File: config.mk
export PLATFORM = ihp-sg13g2
export DESIGN_NAME = fp_operand_unpack
export DESIGN_NICKNAME = d
export VERILOG_FILES = /design/src/rtl/fp_operand_unpack.sv
export SDC_FILE = /design/constraint.sdc
export NUM_CORES = 1
export LEC_CHECK = 0
export ABC_CLOCK_PERIOD_IN_PS = 1030
export BUFFER_PORTS_ARGS = -buffer_cell sg13g2_buf_2
export CAP_MARGIN = 40
export CORE_AREA = 35 35 187 190
export CTS_CLUSTER_SIZE = 5
export DETAILED_ROUTE_END_ITERATION = 8
export DIE_AREA = 0 0 222 225
export PLACE_DENSITY = 0.46
export SKIP_LAST_GASP = 1
export SLEW_MARGIN = 25
export SYNTH_ARGS = -nofsm -noshare
export SYNTH_HDL_FRONTEND = slang
export SYNTH_SLANG_ARGS = --single-unit
File: constraint.sdc
create_clock -name clk -period 1.03 [get_ports clk]
set_input_delay 0.1545 -clock clk [delete_from_list [all_inputs] [get_ports clk]]
set_output_delay 0.1545 -clock clk [all_outputs]
set_load 0.01 [all_outputs]
File: src/rtl/fp_operand_unpack.sv
// Two-stage operand front end for the FP multiplier. It registers an operand pair,
// then decodes sign, exponent, hidden-bit mantissa and class, with run-time fraction truncation.
module fp_operand_unpack #(
    parameter int EXP_W  = 8,
    parameter int MAN_W  = 7,
    parameter int PREC_W = 3
) (
    input  logic                 clk,
    input  logic                 rst,
    input  logic                 in_valid,
    output logic                 in_ready,
    input  logic [EXP_W+MAN_W:0] A,
    input  logic [EXP_W+MAN_W:0] B,
    input  logic [PREC_W-1:0]    prec,
    output logic                 out_valid,
    input  logic                 out_ready,
    output logic                 Sa,
    output logic                 Sb,
    output logic                 s_prod,
    output logic [EXP_W-1:0]     expa,
    output logic [EXP_W-1:0]     expb,
    output logic [MAN_W:0]       manta,
    output logic [MAN_W:0]       mantb,
    output logic [2:0]           cls_a,
    output logic [2:0]           cls_b,
    output logic                 special
);
    localparam int OP_W = 1 + EXP_W + MAN_W;

    localparam logic [2:0] CLS_NORMAL = 3'b000;
    localparam logic [2:0] CLS_ZERO   = 3'b001;
    localparam logic [2:0] CLS_SUB    = 3'b010;
    localparam logic [2:0] CLS_INF    = 3'b011;
    localparam logic [2:0] CLS_NAN    = 3'b100;

    logic                  s1_en;
    logic                  s2_en;
    logic                  s1_valid_q;
    logic                  s1_valid_d;
    logic [1:0][OP_W-1:0]  op_q;
    logic [1:0][OP_W-1:0]  op_d;
    logic [PREC_W-1:0]     prec_q;
    logic [PREC_W-1:0]     prec_d;
    logic                  out_valid_q;

    // Each stage may advance whenever the stage after it is empty or draining.
    assign s2_en    = !out_valid_q || out_ready;
    assign s1_en    = !s1_valid_q || s2_en;
    assign in_ready = s1_en;

    always_comb begin
        s1_valid_d = s1_valid_q;
        op_d       = op_q;
        prec_d     = prec_q;
        if (s1_en) begin
            s1_valid_d = in_valid;
            if (in_valid) begin
                op_d[0] = A;
                op_d[1] = B;
                prec_d  = prec;
            end
        end
    end

    always_ff @(posedge clk) begin
        if (rst) begin
            s1_valid_q <= 1'b0;
            op_q       <= '0;
            prec_q     <= '0;
        end else begin
            s1_valid_q <= s1_valid_d;
            op_q       <= op_d;
            prec_q     <= prec_d;
        end
    end

    logic [1:0]              sign_d;
    logic [1:0]              spec_d;
    logic [1:0][EXP_W-1:0]   exp_d;
    logic [1:0][MAN_W:0]     mant_d;
    logic [1:0][2:0]         cls_d;
    logic [31:0]             prec_ext;

    assign prec_ext = 32'(prec_q);

    for (genvar gi = 0; gi < 2; gi++) begin : g_op
        logic [EXP_W-1:0] exp_f;
        logic [MAN_W-1:0] frac_f;
        logic [MAN_W-1:0] frac_m;
        logic             exp_zero;
        logic             exp_ones;
        logic             frac_nz;

        assign sign_d[gi] = op_q[gi][OP_W-1];
        assign exp_f      = op_q[gi][OP_W-2 -: EXP_W];
        assign frac_f     = op_q[gi][MAN_W-1:0];
        assign exp_zero   = (exp_f == '0);
        assign exp_ones   = &exp_f;
        assign frac_nz    = |frac_f;

        // Bit j survives only when it lies at or above the drop count; a drop
        // count beyond MAN_W therefore clears the whole fraction.
        for (genvar gj = 0; gj < MAN_W; gj++) begin : g_mask
            localparam logic [31:0] BIT_IDX = 32'(gj);
            assign frac_m[gj] = (prec_ext > BIT_IDX) ? 1'b0 : frac_f[gj];
        end

        // Class is taken from the unmasked fraction so truncation cannot turn NaN into inf.
        assign cls_d[gi] = exp_zero ? (frac_nz ? CLS_SUB : CLS_ZERO)
                         : exp_ones ? (frac_nz ? CLS_NAN : CLS_INF)
                         : CLS_NORMAL;

        assign exp_d[gi]  = exp_f;
        assign mant_d[gi] = {!exp_zero, frac_m};
        assign spec_d[gi] = (cls_d[gi] == CLS_ZERO) || (cls_d[gi] == CLS_INF)
                         || (cls_d[gi] == CLS_NAN);
    end

    logic              sa_q;
    logic              sb_q;
    logic              s_prod_q;
    logic [EXP_W-1:0]  expa_q;
    logic [EXP_W-1:0]  expb_q;
    logic [MAN_W:0]    manta_q;
    logic [MAN_W:0]    mantb_q;
    logic [2:0]        cls_a_q;
    logic [2:0]        cls_b_q;
    logic              special_q;

    // Data registers only load on a real transfer; a bubble just clears valid.
    always_ff @(posedge clk) begin
        if (rst) begin
            out_valid_q <= 1'b0;
            sa_q        <= 1'b0;
            sb_q        <= 1'b0;
            s_prod_q    <= 1'b0;
            expa_q      <= '0;
            expb_q      <= '0;
            manta_q     <= '0;
            mantb_q     <= '0;
            cls_a_q     <= '0;
            cls_b_q     <= '0;
            special_q   <= 1'b0;
        end else if (s2_en) begin
            out_valid_q <= s1_valid_q;
            if (s1_valid_q) begin
                sa_q      <= sign_d[0];
                sb_q      <= sign_d[1];
                s_prod_q  <= sign_d[0] ^ sign_d[1];
                expa_q    <= exp_d[0];
                expb_q    <= exp_d[1];
                manta_q   <= mant_d[0];
                mantb_q   <= mant_d[1];
                cls_a_q   <= cls_d[0];
                cls_b_q   <= cls_d[1];
                special_q <= spec_d[0] | spec_d[1];
            end
        end
    end

    assign out_valid = out_valid_q;
    assign Sa        = sa_q;
    assign Sb        = sb_q;
    assign s_prod    = s_prod_q;
    assign expa      = expa_q;
    assign expb      = expb_q;
    assign manta     = manta_q;
    assign mantb     = mantb_q;
    assign cls_a     = cls_a_q;
    assign cls_b     = cls_b_q;
    assign special   = special_q;

endmodule

==> results of run 1 <==
[stage by stage]
| step | worst slack (ns) | hold slack, ns | instance area, sq um | power (uW) | instances |
|---|---|---|---|---|---|
| after CTS | 0.00366 | 0.0122 | 9220 | 8320 | 590 |
| after global routing | -0.0195 | 0.0114 | 9320 | 8530 | 594 |
| after global placement | -0.00391 | 0.285 | 8450 | 4960 | 571 |
| final | 0.0238 | 0.0337 | 9320 | 8260 | 594 |
| after detailed placement | -0.0394 | 0.286 | 8450 | 4960 | 571 |
| after floorplan | 0.0929 | 0.258 | 7320 | 4700 | 453 |
[final timing paths]
check / cells after the start / from / slack [ns] / endpoint
min reg2reg: 2 / cls_b[2] / 0.29 / cls_b[2]
max reg2reg: 5 / s1_valid_q / 0.02 / mantb[0]
min: 3 / B[5] / 0.03 / g_op[1].frac_f[5]
max: 5 / s1_valid_q / 0.02 / mantb[0]
[what timing repair did]
item / CTS / global route
gates resized for setup: 2 / 13
setup endpoints to repair: 5 / 40
pin swaps: 1 / 4
setup buffers: 1 / 4
[registers in the layout, indices dropped and copies added, names as in the netlist]
signal and count:
s_prod 1, expa 8, op_q 2, mantb 8
Sb 1, out_valid 1, Sa 1, expb 8
cls_b 3, prec_q 3, g_op.frac_f 14, exp_d 16
cls_a 3, manta 8, s1_valid_q 1, special 1
[cells in the mapped netlist, types with 2 or more instances]
cell      number  area share
a22oi_1        6      0.0096
o21ai_1        4      0.0054
a21oi_1       43       0.058
nor4_1         8       0.013
nand3_1       10       0.013
and2_1         6      0.0081
nand2b_1       2      0.0027
nand3b_1       4      0.0075
nor3_1         6      0.0081
buf_1         12       0.013
nor2_1        10       0.011
nand2_1       95        0.10
a221oi_1       2      0.0043
nand4_1        4      0.0064
nand2_2       32       0.052
buf_8          9       0.031
a21oi_2       30       0.064
dfrbpq_1      79        0.57
inv_1          4      0.0032
[power by group through the flow]
stage / clock, uW / combinational [uW] / sequential, uW
detailed placement: 0 / 563 / 4400
finish: 3320 / 568 / 4370
CTS: 3390 / 566 / 4370
global route: 3520 / 635 / 4380
floorplan: 0 / 303 / 4400
global placement: 0 / 561 / 4400
[cell families after synthesis]
logic type                share of synthesized area
AOI/OAI and AO/OA                             0.141
other                                       0.00107
DFF                                           0.573
buffers and inverters                        0.0510
and+or+nand+nor                               0.232
xor gates and xnor gates                    0.00215
[metal layers]
metal | part of all wire | GRT usage | wire length [um]
Metal2 | 0.55 | 0.110 | 9280
Metal3 | 0.44 | 0.0748 | 7350
Metal4 | 0.0065 | 0 | 109
Metal5 | 0 | 0 | 0
[critical path, delay by kind of cell, from the launching register on]
kind / cells / cell delay, ns
AOI/OAI and AO/OA: 1 / 0.12
buffers and inverters: 2 / 0.19
and+or+nand+nor: 2 / 0.37
DFF: 1 / 0.20
[final cells by class]
cell class | count | area, sq um | share of cell area
Inverter | 4 | 21.8 | 0.00234
Clock inverter | 1 | 5.44 | 0.000584
Multi-Input combinational cell | 268 | 2580 | 0.277
Timing Repair Buffer | 146 | 1510 | 0.162
Clock buffer | 17 | 749 | 0.0804
Tie cell | 79 | 573 | 0.0615
Sequential cell | 79 | 3870 | 0.416
==> summary.md, run 1 <==
| Metric | Value |
|---|---|
| Crit end category | register |
| Placer Congestion | 0.513 |
| Initial antenna violation count | 0 |
| Well Taps | 0 |
| H-tree levels | 4 |
| Via Count | 3,064 |
| Failing checks | max-fanout violations |
| Status | finished, violations left |
| Buffers on Ports | 82 |
| Max FO, Critical Path | 4 |
| Worst Hold Class | input port to register |
| Data required, critical path | 1.20 ns |
| Final TNS setup | 0 ns |
| Max VDD drop | 39.7 mV |
| Gr ovfl total | 0 |
| Worst-Skew Late Latency | 0.29 ns |
| Skew final | 0.00510 ns |
| DR iter-0 viols | 101 |
| Starting Density | 0.295 |
| CP cell instances | inv_1, buf_1, nor4_1, a22oi_1, nor2_1 |
| Core box area | 22,900 sq um |
| Via density | 5.16 |
| Internal power | 6880 uW |
| CTS buffer count | 17 |
| Cell Rows | 40 |
| # setup viols final | 0 |
| Global-route wire length before repair | 24.6 mm |
| CTS root buf | buf_8 |
| Syn Inst Count | 375 |
| Fin crit period | 1.01 ns |
| Pins over their fanout limit | 1 |
| # diodes | 0 |
| Worst Setup Start Kind | register |
| Vias in the first global route | 3,395 |
| Top FF cell, synth | dfrbpq_1 |
| Die width | 222 um |
| Pwr dens | 886 nW/um^2 |
| Finished Core Util | 0.406 |
| Longest Clk Path Bufs | 2 |
| Static Leak | 0.908 uW |
| Routed WL | 16.7 mm |
| RSZ-0062 raised after global routing | true |
| Largest net degree at the start of global routing | 17 |
| Final nets | 634 |
| CTS Hold Bufs | 0 |
| Flop pwr share | 0.529 |
| Pins Over Slew Limit | 0 |
| Yosys synthesis warning count | 1 |
| HPWL after DPL | 14.1 mm |
| Slew headroom | 0.880 |
| WS Path Type | register to register |
| Fin crit share | 0.977 |
| Avg WL per Cell | 28.2 um |
| Die footprint | 50,000 sq um |
| Clock-pin slew on the worst setup and hold paths | 0.03 ns |
| Total track usage | 0.0454 |
| Fill count | 1,432 |
| CTS sink cnt | 79 |
| Avg Inst Size Synth | 18.0 sq um |
| Slowest CP cell | nor4_1 |
| TritonCTS clock tree | done |
| Final hold viol count | 0 |
| NetSw | 1380 uW |
| Least-Margin Pin Slew | 0.301 ns |
| Comb power frac | 0.069 |
| Switching share of power | 0.167 |
| 1st-pass router iterations | 4 |
| CP max stage delay | 0.30 ns |
| Arrival time worst endpoint | 1.18 ns |
| Synth cell types | 28 |
| Seq/Total Area, Yosys | 0.573 |
| Num ports | 83 |
| Layout cell share with drive strength beyond 1 | 0.343 |
| Drt drc | 0 |
| Syn-to-layout area delta | 37.9% |
| Peak Freq | 994 MHz |
| Seq cells post-synth | 79 |
| Antenna Nets Post-Route | 0 |
| Mapped Area | 6760 sq um |
| DIE HEIGHT | 225 um |
| Most frequent cells in the layout | nand2_1 (95), buf_2 (95), tiehi (79) |
| Max cap viols | 0 |
| Clock power share | 0.402 |
Power figures use the tool's default switching activity.
==> run 2: changes to the inputs <==
Settings changed: RECOVER_POWER set to 25.
==> summary.md, run 2 (synthesis results as in run 1) <==
| Metric | Value |
|---|---|
| Placer Congestion | 0.513 |
| Failing checks | max-fanout violations |
| Die width | 222 um |
| Total track usage | 0.0454 |
| Static Leak | 0.910 uW |
| TritonCTS clock tree | done |
| Clock power share | 0.402 |
| Via Count | 3,037 |
| Slew headroom | 0.880 |
| CTS buffer count | 17 |
| Fin crit period | 1.01 ns |
| 1st-pass router iterations | 4 |
| Num ports | 83 |
| RSZ-0062 raised after global routing | true |
| Finished Core Util | 0.404 |
| Commonest non-fill, non-tap cell in the layout | nand2_1 |
| Worst-Skew Late Latency | 0.29 ns |
| Peak Freq | 990 MHz |
| CP cell instances | inv_1, buf_1, nor4_1, a22oi_1, nor2_1 |
| NetSw | 1370 uW |
| Worst Setup Start Kind | register |
| Max VDD drop | 39.7 mV |
| Worst r2r path cells | 5 |
| Final nets | 634 |
| Drt drc | 0 |
| Switching share of power | 0.166 |
| Well Taps | 0 |
| Max cap viols | 0 |
| Final hold viol count | 0 |
| H-tree levels | 4 |
| Avg WL per Cell | 28.1 um |
| R2R Setup Slk | 0.02 ns |
| Least-Margin Pin Slew | 0.301 ns |
| Die footprint | 50,000 sq um |
| Cell Rows | 40 |
| Largest net degree at the start of global routing | 17 |
| Buf/Inv on CP | 2 |
| Final instance area | 9270 sq um |
| Slowest CP cell | nor4_1 |
| Via density | 5.11 |
| Starting Density | 0.295 |
| Data required, critical path | 1.20 ns |
| Initial antenna violation count | 0 |
| Comb power frac | 0.068 |
| Final Total Pwr | 8250 uW |
| Vias in the first global route | 3,395 |
| Global-route wire length before repair | 24.6 mm |
| Fill count | 1,437 |
| # setup viols final | 0 |
| Pins over their fanout limit | 1 |
| Buffers on Ports | 82 |
| Fin crit share | 0.981 |
| DR iter-0 viols | 100 |
| WS Path Type | register to register |
| Final Hold Slack | 0.0351 ns |
| Pwr dens | 890 nW/um^2 |
| Worst Hold Class | input port to register |
| Syn-to-layout area delta | 37.2% |
| Most frequent cells in the layout | nand2_1 (95), tiehi (79), dfrbpq_1 (77) |
| Skew final | 0.00406 ns |
| Sink of the worst hold path | g_op[1].frac_f[5] |
| Layout cell share with drive strength beyond 1 | 0.300 |
| Antenna Nets Post-Route | 0 |
| Core box area | 22,900 sq um |
| Arrival time worst endpoint | 1.18 ns |
| Longest Clk Path Bufs | 2 |
| Reg-to-reg critical path endpoint | mantb[0] |
| Max FO, Critical Path | 4 |
| Flop pwr share | 0.530 |
| Dpl cell area | 8450 sq um |
| Status | finished, violations left |
| Internal power | 6880 uW |
| Number of flip-flops under the largest register name | 16 |
| CP max stage delay | 0.31 ns |
| HPWL after DPL | 14.1 mm |
| Crit end category | register |
| # diodes | 0 |
| CTS sink cnt | 79 |
| Hold path cells | 3 |
| Routed WL | 16.7 mm |
| CP delay by family, top | simple AND/OR/NAND/NOR gates |
| Clock-pin slew on the worst setup and hold paths | 0.03 ns |
| DIE HEIGHT | 225 um |
| Final TNS setup | 0 ns |
| CTS root buf | buf_8 |
| Pins Over Slew Limit | 0 |
| Gr ovfl total | 0 |
| Critical hold path startpoint | B[5] |
| RR Startpoint | s1_valid_q |
==> run 2: metal layers <==
metal | global-route usage | routed length (um) | vias to the layer above
Metal1 | - | - | 1695
Metal2 | 0.110 | 9240 | 1326
Metal3 | 0.0748 | 7340 | 16
Metal4 | 0 | 107 | 0
Metal5 | 0 | 0 | -
==> run 2: area by class of cell <==
type	instances	area (sq um)	area share
clock buffers	17	749	0.0808
inverters	4	21.8	0.00235
multi-input cells	268	2580	0.278
tie cells	79	573	0.0618
clock inverters	1	5.44	0.000587
flip-flops and latches	79	3870	0.418
repair buffers	146	1470	0.158
==> run 2: power by group through the flow <==
stage	logic, uW	clock network [uW]	registers [uW]
4_1_cts	566	3390	4370
3_5_place_dp	563	0	4400
6_report	563	3320	4370
2_1_floorplan	303	0	4400
5_1_grt	631	3520	4380
3_3_place_gp	561	0	4400
==> run 2: worst min-delay path, stage by stage <==
cell	delay [ns]
buf_2	0.06
nand2_1	0.04
a21oi_2	0.04
==> run 2: worst max path at each step <==
stage / startpoint / end / slack (ns) / cells past startpoint
2_1_floorplan: out_valid / exp_d[13] / 0.09 / 5
3_3_place_gp: out_ready / exp_d[11] / -0.004 / 6
3_5_place_dp: out_ready / op_q[31] / -0.04 / 6
4_1_cts: exp_d[4] / cls_a[1] / 0.004 / 4
5_1_grt: g_op[1].frac_f[3] / special / -0.02 / 4
6_report: s1_valid_q / mantb[0] / 0.02 / 5
==> run 2: repair_timing <==
item / CTS / global route
pin swaps: 1 / 4
hold buffers: 0 / 0
gates resized for setup: 2 / 13
setup buffers: 1 / 4
endpoints found under the setup margin: 5 / 40
==> run 2: per-stage QoR <==
| step | cells | setup slack, ns |
|---|---|---|
| final | 594 | 0.0200 |
| after global routing | 594 | -0.0195 |
| after CTS | 590 | 0.00366 |
| after detailed placement | 571 | -0.0394 |
| after global placement | 571 | -0.00391 |
| after floorplan | 453 | 0.0929 |
==> run 3: changes to the inputs <==
Settings changed: CORE_AREA 35 35 187 190 to 35 35 147 150, DIE_AREA 0 0 222 225 to 0 0 182 185, MAX_ROUTING_LAYER set to Metal4, PLACE_DENSITY 0.46 to 0.79.
==> summary.md, run 3 (synthesis results as in run 1) <==
| Metric | Value |
|---|---|
| Layout cell share with drive strength beyond 1 | 0.313 |
| Longest Clk Path Bufs | 2 |
| Initial antenna violation count | 0 |
| Failing checks | max-fanout violations |
| # setup viols final | 0 |
| Buffers on Ports | 82 |
| Vias in the first global route | 3,427 |
| CTS sink cnt | 79 |
| Via Count | 3,284 |
| Most frequent cells in the layout | nand2_1 (95), buf_2 (92), tiehi (79) |
| Fin crit share | 0.958 |
| Fin crit period | 0.986 ns |
| Die footprint | 33,700 sq um |
| Die width | 182 um |
| Pins Over Slew Limit | 0 |
| Fill count | 522 |
| Number of flip-flops under the largest register name | 16 |
| Dpl cell area | 8260 sq um |
| Global-route wire length before repair | 23.1 mm |
| Skew final | 0.00921 ns |
| Finished Core Util | 0.759 |
| # diodes | 0 |
| 1st-pass router iterations | 4 |
| Pwr dens | 743 nW/um^2 |
| R2R Setup Slk | 0.04 ns |
| Final hold viol count | 0 |
| Final instance area | 9300 sq um |
| Largest net degree at the start of global routing | 17 |
| HPWL after DPL | 11.9 mm |
| Peak Freq | 1010 MHz |
| Max cap viols | 0 |
| Core box area | 12,300 sq um |
| Crit end category | register |
| Final Total Pwr | 6910 uW |
| Via density | 5.33 |
| Worst Setup Start Kind | register |
| H-tree levels | 4 |
| WS Path Type | register to register |
| Max FO, Critical Path | 8 |
| Routed WL | 15.5 mm |
| Register area | 3880 sq um |
| Cell Rows | 29 |
| Setup ws final | 0.0436 ns |
| Max VDD drop | 7.82 mV |
| Slew headroom | 0.899 |
| Data required, critical path | 1.24 ns |
| Antenna Nets Post-Route | 0 |
| Least-Margin Pin Slew | 0.254 ns |
| CTS root buf | buf_4 |
| Pins over their fanout limit | 1 |
| CTS buffer count | 17 |
| Multi-input gate area | 2560 sq um |
| Gr ovfl total | 0 |
| Final nets | 656 |
| Commonest non-fill, non-tap cell in the layout | nand2_1 |
| Final TNS setup | 0 ns |
| Num ports | 83 |
| Starting Density | 0.551 |
| Pre-CTS worst setup slack | 0.0249 ns |
| RSZ-0062 raised after global routing | true |
| TritonCTS clock tree | done |
| Arrival time worst endpoint | 1.19 ns |
| DIE HEIGHT | 185 um |
| Well Taps | 0 |
| Worst Hold Class | input port to register |
| Worst-Skew Late Latency | 0.33 ns |
| Total track usage | 0.0845 |
| Syn-to-layout area delta | 37.7% |
| Avg WL per Cell | 25.2 um |
| Placer Congestion | 0.643 |
| Status | finished, violations left |
| Drt drc | 0 |
| Clock-pin slew on the worst setup and hold paths | 0.03 ns |
| DR iter-0 viols | 141 |
| Static Leak | 0.253 uW |
run 3: timing repair:
action	CTS	global route
resized for setup	0	13
endpoints found under the setup margin	1	51
hold buffers	30	3
hold endpoints to repair	30	3
pin swaps	0	5
setup buffers	1	6
run 3: stage by stage:
| step | hold slack (ns) | instances |
|---|---|---|
| after floorplan | 0.258 | 453 |
| after global placement | 0.282 | 558 |
| final | 0.0228 | 616 |
| after global routing | 0.00467 | 616 |
| after CTS | 0.00174 | 607 |
| after detailed placement | 0.284 | 558 |
run 3: area by class of cell:
type / instances / share of cell area
clock inverter: 1 / 0.000585
inverter: 4 / 0.00234
tie: 79 / 0.0616
timing repair buffer: 168 / 0.201
clock buffer: 17 / 0.0421
sequential: 79 / 0.417
multi-input combinational: 268 / 0.275
run 3: worst paths after layout:
path,cells past startpoint,end,from
min reg2reg,2,mantb[3],mantb[3]
max reg2reg,6,exp_d[11],out_valid
min,3,g_op[0].frac_f[1],A[1]
max,6,exp_d[11],out_valid
run 3: power by group:
part / switching [uW] / total (uW) / internal, uW
Clock: 767 / 1940 / 1170
Sequential: 69.5 / 4370 / 4300
Combinational: 310 / 599 / 289
Total: 1150 / 6910 / 5760
run 3: worst max-delay path: stages, from the launching register on:
cell	delay (ns)
dfrbpq_2	0.20
nand3b_1	0.06
buf_1	0.09
and2_1	0.18
buf_2	0.16
nand2_1	0.10
a21oi_2	0.07
run 3: layer usage:
layer	wire length (um)	GRT usage	share of wire
Metal5	0	-	0
Metal4	354	0	0.023
Metal3	6570	0.0940	0.42
Metal2	8600	0.157	0.55
